$ cat src/rtl/syn_anti_alias_job_que.sv
// Anti-alias job queue: synchronous FIFO between the rasterizer and the anti-alias datapath.
// Registered pop data and registered status (empty, occupancy, sticky overflow/underflow).
module syn_anti_alias_job_que #(
    parameter int unsigned DEPTH = 16,
    parameter int unsigned X_W   = 10,
    parameter int unsigned Y_W   = 9,
    parameter int unsigned PXL_W = 8
) (
    input  logic                     clk_ir,
    input  logic                     rst_il,
    input  logic                     job_valid_i,
    input  logic [X_W-1:0]           job_x_i,
    input  logic [Y_W-1:0]           job_y_i,
    input  logic [PXL_W-1:0]         job_pxl_i,
    output logic                     job_rdy_o,
    input  logic                     deq_rd_en_i,
    output logic                     deq_valid_o,
    output logic [X_W-1:0]           deq_x_o,
    output logic [Y_W-1:0]           deq_y_o,
    output logic [PXL_W-1:0]         deq_pxl_o,
    output logic                     job_que_empty_o,
    output logic [$clog2(DEPTH):0]   job_que_occ_o,
    output logic                     ovrflw_o,
    output logic                     udrflw_o,
    input  logic                     clr_status_i
);

    localparam int unsigned PTR_W = $clog2(DEPTH);
    localparam int unsigned OCC_W = $clog2(DEPTH) + 1;
    localparam int unsigned ENT_W = X_W + Y_W + PXL_W;

    logic [ENT_W-1:0] mem [DEPTH];

    logic [PTR_W-1:0] wr_ptr, wr_ptr_nxt;
    logic [PTR_W-1:0] rd_ptr, rd_ptr_nxt;
    logic [OCC_W-1:0] occ_nxt;
    logic             wr_acc, rd_acc;
    logic             rdy_nxt, empty_nxt;
    logic             ovf_nxt, udf_nxt;
    logic [X_W-1:0]   deq_x_nxt;
    logic [Y_W-1:0]   deq_y_nxt;
    logic [PXL_W-1:0] deq_pxl_nxt;
    logic [ENT_W-1:0] rd_ent;

    // Accept decisions come only from registered status, so a read never frees a slot for a same-cycle write.
    always_comb begin
        wr_acc      = job_valid_i && job_rdy_o;
        rd_acc      = deq_rd_en_i && !job_que_empty_o;
        wr_ptr_nxt  = wr_ptr;
        rd_ptr_nxt  = rd_ptr;
        occ_nxt     = job_que_occ_o;
        rd_ent      = mem[rd_ptr];
        deq_x_nxt   = deq_x_o;
        deq_y_nxt   = deq_y_o;
        deq_pxl_nxt = deq_pxl_o;

        if (wr_acc) begin
            wr_ptr_nxt = PTR_W'(wr_ptr + 1'b1);
        end
        if (rd_acc) begin
            rd_ptr_nxt  = PTR_W'(rd_ptr + 1'b1);
            deq_x_nxt   = rd_ent[ENT_W-1 -: X_W];
            deq_y_nxt   = rd_ent[PXL_W +: Y_W];
            deq_pxl_nxt = rd_ent[PXL_W-1:0];
        end

        case ({wr_acc, rd_acc})
            2'b10:   occ_nxt = OCC_W'(job_que_occ_o + 1'b1);
            2'b01:   occ_nxt = OCC_W'(job_que_occ_o - 1'b1);
            default: occ_nxt = job_que_occ_o;
        endcase

        rdy_nxt   = (occ_nxt != OCC_W'(DEPTH));
        empty_nxt = (occ_nxt == '0);

        // Set has priority over a same-cycle clear.
        ovf_nxt = (job_valid_i && !job_rdy_o) || (ovrflw_o && !clr_status_i);
        udf_nxt = (deq_rd_en_i && job_que_empty_o) || (udrflw_o && !clr_status_i);
    end

    always_ff @(posedge clk_ir) begin
        if (rst_il) begin
            wr_ptr          <= '0;
            rd_ptr          <= '0;
            job_que_occ_o   <= '0;
            job_que_empty_o <= 1'b1;
            job_rdy_o       <= 1'b1;
            deq_valid_o     <= 1'b0;
            deq_x_o         <= '0;
            deq_y_o         <= '0;
            deq_pxl_o       <= '0;
            ovrflw_o        <= 1'b0;
            udrflw_o        <= 1'b0;
        end else begin
            wr_ptr          <= wr_ptr_nxt;
            rd_ptr          <= rd_ptr_nxt;
            job_que_occ_o   <= occ_nxt;
            job_que_empty_o <= empty_nxt;
            job_rdy_o       <= rdy_nxt;
            deq_valid_o     <= rd_acc;
            deq_x_o         <= deq_x_nxt;
            deq_y_o         <= deq_y_nxt;
            deq_pxl_o       <= deq_pxl_nxt;
            ovrflw_o        <= ovf_nxt;
            udrflw_o        <= udf_nxt;
        end
    end

    // Storage is not reset; a stray write during reset is harmless since pointers restart.
    always_ff @(posedge clk_ir) begin
        if (wr_acc) begin
            mem[wr_ptr] <= {job_x_i, job_y_i, job_pxl_i};
        end
    end

endmodule

$ cat config.mk
export PLATFORM = asap7
export DESIGN_NAME = syn_anti_alias_job_que
export DESIGN_NICKNAME = d
export VERILOG_FILES = /design/src/rtl/syn_anti_alias_job_que.sv
export SDC_FILE = /design/constraint.sdc
export NUM_CORES = 1
export LEC_CHECK = 0
export ABC_AREA = 0
export BUFFER_PORTS_ARGS = -buffer_cell BUFx3_ASAP7_75t_R
export CELL_PAD_IN_SITES_DETAIL_PLACEMENT = 0
export CELL_PAD_IN_SITES_GLOBAL_PLACEMENT = 1
export CORE_AREA = 2 2 27.1 27.3
export CORNER = BC
export DETAILED_ROUTE_END_ITERATION = 8
export DIE_AREA = 0 0 29.1 29.3
export PLACE_DENSITY_LB_ADDON = 0.1
export SETUP_SLACK_MARGIN = 20.0
export SLEW_MARGIN = 20
export SYNTH_ARGS = -nofsm -noshare
export SYNTH_HDL_FRONTEND = slang
export SYNTH_SLANG_ARGS = --single-unit
$ cat constraint.sdc
# times in ps, capacitances in fF
create_clock -name clk_ir -period 630 [get_ports clk_ir]
set_clock_uncertainty 20 [all_clocks]
set_input_delay 31.5 -clock clk_ir [delete_from_list [all_inputs] [get_ports clk_ir]]
set_output_delay 31.5 -clock clk_ir [all_outputs]
set_load 1 [all_outputs]
# After elaboration in Yosys (flattened, before gate mapping)
# Memories as Yosys holds them, arrays and structs flattened. A register that Yosys moved wholly into a read port is not among the register bits.
# Index checks and enable logic that the tools add are counted.
# word_totals
reg_bits	18
ramBits	432
output_inout_bits	37
memories	1
# mem_list
memory	depth	word_bits	rd	rd_clocked_by_memory_dff	wr	line_no	rtl
mem	16	27	1	1	1	32	logic [ENT_W-1:0] mem [DEPTH];
# op_classes
addsub	4
n_eq_ne	3
mux	3
reduce_logical	12
# ops
operator	n
$pmux W5 S2	1
$add A4 B1 Y4 const B	2
$logic_and A1 B1 Y1	6
$add A5 B1 Y5 const B	1
$logic_not A5 Y1	1
$ne A5 B5 Y1 const B	1
$sub A5 B1 Y5 const B	1
$logic_not A1 Y1	3
$eq A2 B1 Y1 const B	1
$eq A2 B2 Y1 const B	1
$logic_or A1 B1 Y1	2
$mux W1	2

# Longest topological paths before layout
# Gate-level depths: netlist of the first run.
# logic_depth
ltp_word	5
mapped_depth	9
depth_no_buf	9

# Worst setup path after synthesis of the first run
# OpenSTA, ideal clock, no wires.
# synth_path
path_kind	register to register
from	register job_rdy_o
to	register job_rdy_o
setup_time_ps	11.1
arrival_ps	227.8
slack_ps	371.1
path_stages_with_launch	10
synth_period_minus_slack_ps	258.9
cell_sequence	DFFHQNx1 > INVx2 > AO21x1 > INVx1 > FAx1 > INVx1 > AND4x1 > AO32x1 > XNOR2x2 > OR5x1
# synth_via
elab_chain_len	4
elab_cells_between_ends	5
classes_between	3 x eq/ne; 1 x mux; 1 x reduce/logical
# synth_rtl
element	line_no	rtl
from (decl)	15	output logic job_rdy_o,
from (signal assigned)	99	job_rdy_o <= rdy_nxt;
$logic_and A1 B1 Y1 *	47	wr_acc = job_valid_i && job_rdy_o;
$eq A2 B1 Y1 / $eq A2 B2 Y1 (equally long branches)	67	case ({wr_acc, rd_acc})
$pmux W5 S2 *	67	
$ne A5 B5 Y1 *	73	rdy_nxt = (occ_nxt != OCC_W'(DEPTH));
# Every way passes the cells marked *; elsewhere a longest branch is shown, timed or not.
# A chain may end at the register's enable or synchronous reset.

==> impl.org, run 1 <==
** Placement
- Buffers placed on the I/O ports in this run total 68.
- Pre-CTS setup slack :: 265 ps
- HPWL after DPL :: 3.65 mm
- Area post-placement :: 308 um^2
- Routability congestion estimate :: 0.543

** Floorplan
- Die outline width :: just under 30 um
- Y dimension of the die :: 29.3 um
- The initial utilization of the core area, before any placement, comes to 0.498.
- After floorplanning, the core was divided into just over 90 placement rows.
- Core outline area :: 628 um^2
- 69 I/O pins were placed.
- Floorplan die area :: 853 um^2

** Critical path
- The critical path is of the reg2reg type.
- Critical path endpoint category :: flip-flop
- Required @ worst endpoint :: 674 ps
- STA puts the critical path data arrival time at 420 ps.
- The largest single stage delay on the critical path is 85 ps.
- Crit Path Max Fanout :: 111
- The most critical setup path has its startpoint at rd_ptr[0].
- Slowest library cell on the worst path :: DFFHQNx3_ASAP7_75t_R
- STA classifies the critical path startpoint as a flip-flop.
- The critical path goes through BUFx6f, AND2x2, AO21x1, AOI221x1, AO221x1, OA211x2.
- Cell depth of the worst flop-to-flop path :: 6
- Origin of the critical flop-to-flop path :: rd_ptr[0]

** Clock network
- Worst-path clk slew :: ~14 ps
- Clock buffers created by TritonCTS :: 26
- After clock tree synthesis, the repair step resized 0 gates.
- The tree is rooted in a BUFx8_ASAP7_75t_R.
- CTS tree :: done
- Clock network latency to the later pin of the worst-skew pair :: 76 ps
- H-tree levels :: 1
- For this design, the sink count on the clock tree is 477.
- Buffers added to address setup during post-CTS repair amount to 0.
- The longest clock path from root to sink contains 3 buffers.

** Logic synthesis
- Of the synthesized area, sequential elements account for 0.445.
- By count the netlist is led by AO21x1_ASAP7_75t_R (515), DFFHQNx1_ASAP7_75t_R (477), NOR2x1_ASAP7_75t_R (409).
- Main area contributors after synthesis :: DFFHQNx1_ASAP7_75t_R (45%), AO21x1_ASAP7_75t_R (14%), NOR2x1_ASAP7_75t_R (11%)
- Synth Flop Type :: DFFHQNx1_ASAP7_75t_R
- Net count after synthesis :: 2419
- Distinct cell type count of the synthesized netlist :: 33
- The share of synthesized area in the top cell type comes to 0.445.
- Post-synthesis cell type with the largest combined area :: DFFHQNx1_ASAP7_75t_R
- Yosys instantiated no cell more often than AO21x1_ASAP7_75t_R.
- Async S/R FF share, synth :: 0
- Synthesized area divided by synthesized cell count :: approximately 0.13 um^2
- Number of synthesized register bits :: 477
- Cell area after synthesis :: 312 um^2
- Synthesis handed over a netlist of around 2400 instances.
- For this run, the number of Yosys warnings is 1.

** Layout
- Fraction of final layout cells sized beyond drive strength 1 :: 0.241
- Signed area change from the synthesized netlist to the final layout :: 5.44%
- FILL cells :: between 3000 and 4000
- After routing the design area is ~330 um^2.
- The number of antenna diodes in the final layout is 0.
- After the last flow step, the layout net total stands at about 2500.

** Pwr
- The analysis attributes to cell leakage a power of about 0.2 uW.
- For this design the ratio of total power to cell area is 9620 mW/mm^2.
- The design draws 3170 uW.
- VDD IR max :: 2.78 mV

** Timing
- For the pin with the worst max-slew slack, the measured transition is 270 ps.
- The worst path in the final design needs a cycle of approximately 380 ps, including I/O delays and setup.
- Measured against its own limit, the worst slew margin works out to 0.155.
- After layout, the worst setup slack is approximately 250 ps.
- Setup repair after global routing left no endpoint under its margin.
- The max-slew violation count is 0.
- Setup total negative slack on the finished layout was measured at 0 ps.
- Final hold slack :: 3.66 ps
- Final Setup Violations :: 0
- Fin crit share :: 0.597
- Timing would allow up to 2660 MHz.
- The final-report hold violation count is 0.

** Global route
- First-pass GRT wire length :: 10.4 mm
- The via count of the first global-routing pass came to 18300.
- For this run, the total global-route usage over all layers was measured as 0.0945.
- For this run the aggregate overflow at the end of global routing stands at 0.
- Entering global routing, the biggest net connects approximately 110 pins.

** Routing
- The count of nets left with antenna violations once routing finished came out at 0.
- Vias per Instance :: 7.80
- Initial DRC count :: 480
- The routed design has 6.93 mm of wire.
- The first detailed-routing pass ran for 4 iterations.
- Total DRC errors in the routed layout :: 0
- Routed via count :: 20500
- DR WL/cell :: 2.63 um

** Run
- Max-cap violations in this run came to 0.

** Status
- The run finished with clean final reports.

** Min path
- The worst hold path begins at job_y_i[8].
- Path class of the lowest-slack min-delay path :: in2reg
- Counting instances, the worst hold path has a depth of 5.
## per-stage QoR
stage                      util  cells
after global routing      0.525   2632
after CTS                 0.523   2628
after global placement    0.491   2447
after detailed placement  0.491   2447
after floorplan               -   2386
final                     0.525   2632
## report_power, final
part,switching (uW),leakage (uW),internal [uW]
registers,141,0.0666,1460
logic,304,0.129,421
clock network,405,0.00991,434
total,850,0.205,2320
## worst paths after layout
| check | endpoint | slack [ps] |
|---|---|---|
| min | mem[10][16] | 4 |
| min reg2reg | mem[11][8] | 25 |
| max | deq_x_o[4] | 254 |
| max reg2reg | deq_x_o[4] | 254 |
## cell usage in the layout (no fill, tap or decap), types with 3 or more instances in the layout
cell,instances
AO21x1_ASAP7_75t_R,515
DFFHQNx1_ASAP7_75t_R,476
NOR2x1_ASAP7_75t_R,409
INVx1_ASAP7_75t_R,155
NAND2x1_ASAP7_75t_R,143
BUFx2_ASAP7_75t_R,141
OA211x2_ASAP7_75t_R,139
AND2x2_ASAP7_75t_R,125
BUFx3_ASAP7_75t_R,80
OR3x1_ASAP7_75t_R,58
AOI221x1_ASAP7_75t_R,54
AO221x1_ASAP7_75t_R,27
OA21x2_ASAP7_75t_R,27
BUFx16f_ASAP7_75t_R,25
AND2x4_ASAP7_75t_R,7
XNOR2x2_ASAP7_75t_R,6
AND3x1_ASAP7_75t_R,6
INVx3_ASAP7_75t_R,6
BUFx4f_ASAP7_75t_R,5
AND4x2_ASAP7_75t_R,4
AND4x1_ASAP7_75t_R,3
INVx2_ASAP7_75t_R,3
BUFx8_ASAP7_75t_R,3
BUFx12_ASAP7_75t_R,3
BUFx6f_ASAP7_75t_R,3
## state kept, by name, summed over array words and instances, names as in the netlist
register	flops
job_rdy_o	1
deq_valid_o	1
deq_y_o	9
job_que_occ_o	5
mem	432
rd_ptr	4
ovrflw_o	1
udrflw_o	1
job_que_empty_o	1
wr_ptr	4
deq_x_o	10
deq_pxl_o	8
## per-layer routing
metal,track usage,share of wire,wire (um),vias to the layer above
M6,0,0,0,0
M5,0.0114,0.017,118,0
M1,-,-,-,8064
M7,0,0,0,-
M3,0.199,0.49,3390,810
M2,0.232,0.44,3020,11600
M4,0.0133,0.059,410,81
## timing repair
item / in CTS / in global routing
setup endpoints to repair: 0 / 0
hold endpoints to repair: 443 / 4
hold buffers: 137 / 1
## worst max-delay path, delay by kind of cell, from the launching register on
| family | cells | cell delay (ps) |
|---|---|---|
| compound gates | 4 | 73 |
| simple gates | 1 | 52 |
| flops | 1 | 85 |
| buf+inv | 1 | 38 |
## kinds of logic (layout without fill, tap and decap cells)
kind of cell             count (synthesis)  count (layout)  synth area share
AND/OR/NAND/NOR                        766             766             0.217
AO/OA/AOI/OAI                          769             769             0.256
flip-flops                             477             477             0.445
XOR/XNOR                                 6               6           0.00308
buffers and inverters                  367             427            0.0781
adder cells (fa/ha/maj)                  1               1          0.000653
## cell type report
class,count,area [um^2],share of cell area
Multi-Input combinational cell,1542,149,0.453
Timing Repair Buffer,224,18.2,0.0553
Clock inverter,6,0.510,0.00155
Sequential cell,477,139,0.422
Tap cell,186,5.42,0.0165
Inverter,159,7.03,0.0213
Clock buffer,38,9.72,0.0295
Note: power is estimated with default switching activity, not from simulation.
==> run 2, diff against run 1 <==
clock period = 380 ps   (was 630 ps; I/O delays follow)
==> run 2 against run 1 <==
Net effect:
- die area unchanged
- count of clock-buffer cells in the layout up 7
- first-iteration DRC count up 1.7%
- non-clock buffer count up 57
- sequential cell count unchanged
- clock power up 74%
==> impl.org, run 2 (same netlist as run 1, synthesis figures left out) <==
** Timing
- The total setup violations reported at the end of the flow is 0 (unchanged).
- The part of the cycle the worst path needs came to 0.852 (+0.255).
- The max-slew violation count is 0 (unchanged).
- The final-report hold violation count is 0 (unchanged).
- Unrepaired setup endpoints after global routing :: false
- The worst max-slew margin expressed relative to the limit was 0.307 (+0.152).
- Maximum operating frequency :: 3090 MHz (+16%)
- The time the final worst path needs with I/O delays and setup came to 324 ps (-52.5 ps).
- The slew at the pin closest to its max-slew limit came to 222 ps (-48.7 ps).
- Total negative setup slack :: 0 ps (unchanged)

** Clock network
- Clock network latency to the later pin of the worst-skew pair :: 76 ps (about the same)
- Clock buffers created by TritonCTS :: 26 (unchanged)
- Worst-path clk slew :: 18 ps (+4 ps)
- CTS tree :: done
- Post-cts gate resize count :: 0 (unchanged)
- Clock tree root buffer cell :: BUFx8_ASAP7_75t_R
- Sink count of the clock tree :: 477 (unchanged)
- The deepest level of the CTS H-tree came to 1 (unchanged).
- The maximum clock path buffer count was 3 (unchanged).

** Critical path
- The reg2reg setup slack came to 56 ps (-197 ps).
- By startpoint and endpoint, the worst setup path is classified as reg2reg.
- Crit Path Max Fanout :: 98 (-12%)
- Data arrival time at the worst-slack endpoint :: 374 ps (-45 ps)
- In this run the critical register-to-register path is launched from rd_ptr[0].
- The required time of the worst setup path came to 431 ps (-243 ps).
- The worst setup path is launched from a flip-flop.
- Cell depth of the worst flop-to-flop path :: 5 (-1)
- The worst setup path is captured at a flip-flop.
- The worst register-to-register path ends at deq_x_o[9].

** Routing
- The total number of vias was 20800 (+1.5%).
- Initial DRC count :: 488 (+1.7%)
- Overall routed net length :: 7.07 mm (+1.9%)
- Vias per Instance :: 7.74 (-0.81%)
- The residual DRC count was 0 (unchanged).
- The detailed-route wire length per cell came to 2.62 um (-0.39%).
- The iteration count of the initial detailed-routing pass was 4 (unchanged).
- The number of nets still failing antenna checks after routing came to 0 (unchanged).

** Global route
- First-pass GRT wire length :: 10.6 mm (+2.5%)
- The via count of the first global-routing pass was 18600 (+1.8%).
- Maximum number of pins on one net before global-route repair :: 99 (-12%)
- The leftover overflow at the end of global routing was 0 (unchanged).
- The global-route usage over all layers is 0.0965 (+0.00196).

** Layout
- In the final layout, the registers with the most flip-flops are mem (432), deq_x_o (10), deq_y_o (9).
- Leading cell types in the layout, fill and taps excluded :: AO21x1_ASAP7_75t_R (515), DFFHQNx1_ASAP7_75t_R (476), NOR2x1_ASAP7_75t_R (409)
- From synthesis to final layout, the design area changed by 7.25%.
- The number of antenna cells inserted came to 0 (unchanged).
- Final cell utilization of the core :: 0.534 (+0.00903)
- FILL cells :: 3210 (unchanged)
- Flip-flop count of the largest register, all copies and words added :: 432 (unchanged)
- Register with the most flip-flops :: mem
- The library cell used most frequently in the layout, excluding fill and tap cells, is AO21x1_ASAP7_75t_R.
- The number of nets in the finished design was 2520 (+2.3%).
- Fraction of final layout cells sized beyond drive strength 1 :: 0.260 (+0.0185)

** Min path
- In this run the most critical hold path is launched from job_x_i[5].
- Path class of the lowest-slack min-delay path :: in2reg
- Capture endpoint of the worst hold path :: mem[10][22]
- Worst hold stages :: 6 (+1)

** Placement
- Routability congestion estimate :: 0.555 (+2.2%)
- # port buffers :: 68 (unchanged)
- The detailed-placement wirelength estimate was 3.99 mm (+9.3%).

** Pwr
- The static leakage is 0.211 uW (+2.6%).
- The total power was 5330 uW (+68%).
- VDD IR max :: 4.77 mV (+72%)
- PwrDens :: 15900 mW/mm^2 (+65%)

** Floorplan
- The number of rows created at floorplan came to 93 (unchanged).
- Core outline area :: 628 um^2 (unchanged)
- The initial standard-cell utilization of the core is 0.498 (unchanged).
- The die height came to 29.3 um (unchanged).
- Die outline width :: 29.1 um (unchanged)
- Floorplan die area :: 853 um^2 (unchanged)
- Number of ports placed on the die boundary :: 69 (unchanged)

** Status
- The run finished with clean final reports.

** Run
- The number of violations of the max-capacitance limit was 0 (unchanged).
-- run 2: report_power, final --
part | switching [uW] | total [uW] | internal [uW] | leakage (uW)
Combinational | 517 | 1220 | 701 | 0.134
Clock | 677 | 1460 | 782 | 0.0106
Sequential | 231 | 2650 | 2420 | 0.0666
-- run 2: through the flow --
stage          setup WS (ps)  hold WS [ps]  cells  cell area [um^2]
2_1_floorplan            121         -4.61   2386               312
3_3_place_gp             109          12.2   2473               312
3_5_place_dp             102          12.0   2473               312
4_1_cts                 89.4         0.528   2693               335
5_1_grt                 60.3          2.07   2693               335
6_report                56.2          4.18   2693               335
-- run 2: routing by layer --
metal	track usage	routed length [um]	vias to the layer above	part of all wire
M1	-	-	8182	-
M2	0.240	3090	11700	0.44
M3	0.200	3420	905	0.48
M4	0.0140	439	91	0.062
M5	0.0121	122	0	0.017
M6	0	0	0	0
M7	0	0	-	0
-- run 2: critical path, stage by stage (launching register included) --
cell,delay (ps)
DFFHQNx3_ASAP7_75t_R,71
BUFx24_ASAP7_75t_R,34
OA211x2_ASAP7_75t_R,58
OR3x1_ASAP7_75t_R,22
AO221x1_ASAP7_75t_R,20
OA211x2_ASAP7_75t_R,25
-- run 2: area by class of cell --
| class | instances | area (um^2) | share of cell area |
|---|---|---|---|
| Inverter | 159 | 7.03 | 0.0210 |
| Multi-Input combinational cell | 1542 | 149 | 0.446 |
| Tap cell | 186 | 5.42 | 0.0162 |
| Clock inverter | 3 | 0.292 | 0.000870 |
| Clock buffer | 45 | 10.7 | 0.0320 |
| Timing Repair Buffer | 281 | 23.1 | 0.0690 |
| Sequential cell | 477 | 139 | 0.415 |
-- run 2: repair_timing --
action	CTS	global route
setup buffers	0	0
hold endpoints to repair	447	0
hold buffers	172	0
setup endpoints to repair	0	0
-- run 2: how the worst max path moves through the flow --
stage / startpoint / to / slack (ps) / depth (start not counted)
global placement: wr_ptr[2] / mem[7][17] / 109 / 5
detailed placement: wr_ptr[2] / mem[15][3] / 102 / 5
CTS: wr_ptr[2] / mem[7][16] / 89 / 6
floorplan: job_rdy_o / job_rdy_o / 121 / 9
finish: rd_ptr[0] / deq_x_o[9] / 56 / 5
global route: rd_ptr[0] / deq_x_o[9] / 60 / 5
==> run 3, diff against run 2 <==
CORE_AREA = 1 1 26.1 26.3   (was 2 2 27.1 27.3)
DIE_AREA = 0 0 27.1 27.3   (was 0 0 29.1 29.3)
==> run 3 against run 2 <==
Net effect:
- register-to-register slack gained 32 ps
- cell area about the same
- core utilization decreased by 0.076 points
- first-iteration DRC count fell by 25%
- maximum frequency is 11% higher
- final cell count is 0.15% lower
- sequential cell count is the same
- critical endpoint is now mem[2][11]
==> impl.org, run 3 (same netlist as run 1, synthesis figures left out) <==
** Critical path
- Origin of the critical flop-to-flop path :: job_rdy_o
- The worst path arrival time is 343 ps (-32 ps).
- The critical path in this run is classified as reg2reg.
- Required @ worst endpoint :: 430 ps (about the same)
- STA classifies the critical path endpoint as a flip-flop.
- The critical path starts at job_rdy_o.
- The worst setup path is launched from a flip-flop.
- The maximum net fanout on the critical path was 24 (-76%).

** Clock network
- The maximum clock path buffer count is 3 (unchanged).
- The post-cts sizing count came to 0 (unchanged).
- TritonCTS built the clock tree.
- Clock tree synthesis selected as its root buffer the cell BUFx8_ASAP7_75t_R.
- Clock buffers created by TritonCTS :: 26 (unchanged)
- The number of buffers inserted by post-CTS setup repair came to 0 (unchanged).
- Cts-stage hold buffer count :: 168 (-2.3%)
- Clock network latency to the later pin of the worst-skew pair :: 77 ps (about the same)
- H-tree levels :: 1 (unchanged)
- Sink count of the clock tree :: 477 (unchanged)
- The clock-pin slew on the worst setup and hold paths is 18 ps (about the same).

** Pwr
- Leakage Power :: 0.211 uW (about the same)
- The power density over cell area was 15900 mW/mm^2 (+0.27%).
- VDD IR max :: 5.10 mV (+6.8%)

** Placement
- The quantity of I/O buffers inserted on ports is 68 (unchanged).
- The detailed-placement wirelength estimate is 4.04 mm (+1.4%).
- Number of placed instances with taps included :: 2472 (-0.040%)
- The final weighted congestion of routability-driven global placement came to 0.573 (+3.2%).
- The standard cell area after detailed placement is 311 um^2 (about the same).
- The minimum setup slack after placement is 107 ps (+5.03 ps).

** Timing
- The summed negative setup slack over all endpoints came to 0 ps (unchanged).
- Final Setup Violations :: 0 (unchanged)
- Setup repair after global routing left no endpoint under its margin.
- Slack of the critical path :: 87.8 ps (+31.6 ps)
- The worst max-slew margin expressed relative to the limit was 0.525 (+0.219).
- The part of the cycle the worst path needs is 0.769 (-0.0832).
- The final-report hold violation count came to 0 (unchanged).
- The max-slew violation count came to 0 (unchanged).
- Final hold slack :: 2.79 ps (-1.39 ps)
- Maximum operating frequency :: 3420 MHz (+11%)
- The slew at the pin closest to its max-slew limit is 152 ps (-69.9 ps).
- The time the final worst path needs with I/O delays and setup is 292 ps (-31.6 ps).

** Routing
- The total M4 wirelength after detailed routing came to 476 um (+8.4%).
- Number of search-and-repair iterations in the first detailed-routing pass :: 4 (unchanged)
- The number of design-rule violations left by the first detailed-router iteration is 365 (-25%).
- Total DRC errors in the routed layout :: 0 (unchanged)
- The number of nets still failing antenna checks after routing was 0 (unchanged).
- Routed via count :: 20900 (+0.32%)
- M2 routed wirelength after detailed routing :: 3.03 mm (-1.8%)
- Vias per Instance :: 7.77 (+0.47%)
- Overall routed net length :: 7.05 mm (-0.23%)
- Top routing layer in use :: M5
- Total length of routed M3 wires :: 3.39 mm (-0.88%)
- DR WL/cell :: 2.62 um (about the same)

** Floorplan
- The number of ports placed on the die boundary was 69 (unchanged).
- Starting density of the core :: 0.497 (-0.00107)
- Y dimension of the die :: 27.3 um (-6.8%)
- Cell row count :: 93 (unchanged)
- Floorplan die area :: 740 um^2 (-13%)
- Die outline width :: 27.1 um (-6.9%)
- The total core area was 629 um^2 (+0.22%).

** Min path
- The tightest min-delay check is of the in2reg type.
- Hold path startpoint :: job_y_i[1]

** Global route
- The via count of the first global-routing pass was 18700 (+0.38%).
- The pin count of the biggest net entering global routing came to 113 (+14%).
- The leftover overflow at the end of global routing is 0 (unchanged).
- The first-pass GRT wire length is 10.5 mm (-1.3%).
- GRT Resource Usage Total :: 0.112 (+0.0157)

** Layout
- Flip-flop count of the largest register, all copies and words added :: 432 (unchanged)
- Final-stage net count :: 2516 (-0.16%)
- The finished layout cell area is 335 um^2 (about the same).
- The largest registers in the layout are mem (432), deq_x_o (10), deq_y_o (9).
- Register with the most flip-flops :: mem
- Leaving out fill and tap cells, the most frequent cell in the layout is AO21x1_ASAP7_75t_R.
- Signed area change from the synthesized netlist to the final layout :: 7.33% (about the same)
- The library cells used most frequently in the layout, excluding fill and tap cells, are AO21x1_ASAP7_75t_R (515), DFFHQNx1_ASAP7_75t_R (476), NOR2x1_ASAP7_75t_R (409).
- The number of antenna cells inserted is 0 (unchanged).
- Fraction of final layout cells sized beyond drive strength 1 :: 0.258 (-0.00118)
- The filler-free cell count of the finished design came to 2689 (-0.15%).

** Run
- The number of violations of the max-capacitance limit is 0 (unchanged).

** Status
- The flow ran to the end, and the final reports show no timing, DRC or antenna violations.
-- run 3: cell count changes in the layout (fill, tap and decap cells not counted), sizes merged --
cell / before / now
BUF: 326 / 317
CKINVDC: 0 / 2
INV: 162 / 165
-- run 3: through the flow --
| step | util | total power [uW] |
|---|---|---|
| after floorplan | - | 3770 |
| after global placement | 0.495 | 3880 |
| after global routing | 0.533 | 5490 |
| final | 0.533 | 5350 |
| after detailed placement | 0.495 | 3880 |
| after CTS | 0.532 | 5360 |
-- run 3: final cells by class --
cell class	count	area, um^2
fill	3191	294
multi-input combinational	1542	149
sequential	477	139
timing repair buffer	277	22.9
clock buffer	40	10.1
inverter	159	7.03
tap	186	5.42
clock inverter	8	1.28
-- run 3: critical path, cell delays in order (launching register included) --
cell,delay [ps]
DFFHQNx1_ASAP7_75t_R,53
INVx2_ASAP7_75t_R,20
AND4x1_ASAP7_75t_R,37
AND3x2_ASAP7_75t_R,53
BUFx6f_ASAP7_75t_R,32
NOR2x1_ASAP7_75t_R,12
AO21x1_ASAP7_75t_R,17
BUFx2_ASAP7_75t_R,13
-- run 3: report_power, final --
group | switching [uW] | total, uW | leakage (uW) | internal [uW]
Combinational | 522 | 1230 | 0.134 | 707
Sequential | 229 | 2650 | 0.0666 | 2420
Clock | 703 | 1470 | 0.0107 | 765
Total | 1450 | 5350 | 0.211 | 3890
-- run 3: path summary, 6_finish.rpt --
check        slack, ps    endpoint  cells after the start
max                 88  mem[2][11]                      7
min                  3  mem[14][9]                      6
max reg2reg         88  mem[2][11]                      7
min reg2reg         25  mem[11][9]                      2
-- run 3: routing by layer --
layer | up-vias | global-route usage
M1 | 8174 | -
M2 | 11700 | 0.279
M3 | 912 | 0.233
M4 | 88 | 0.0152
M5 | 0 | 0.0170
M6 | 0 | 0
M7 | - | 0
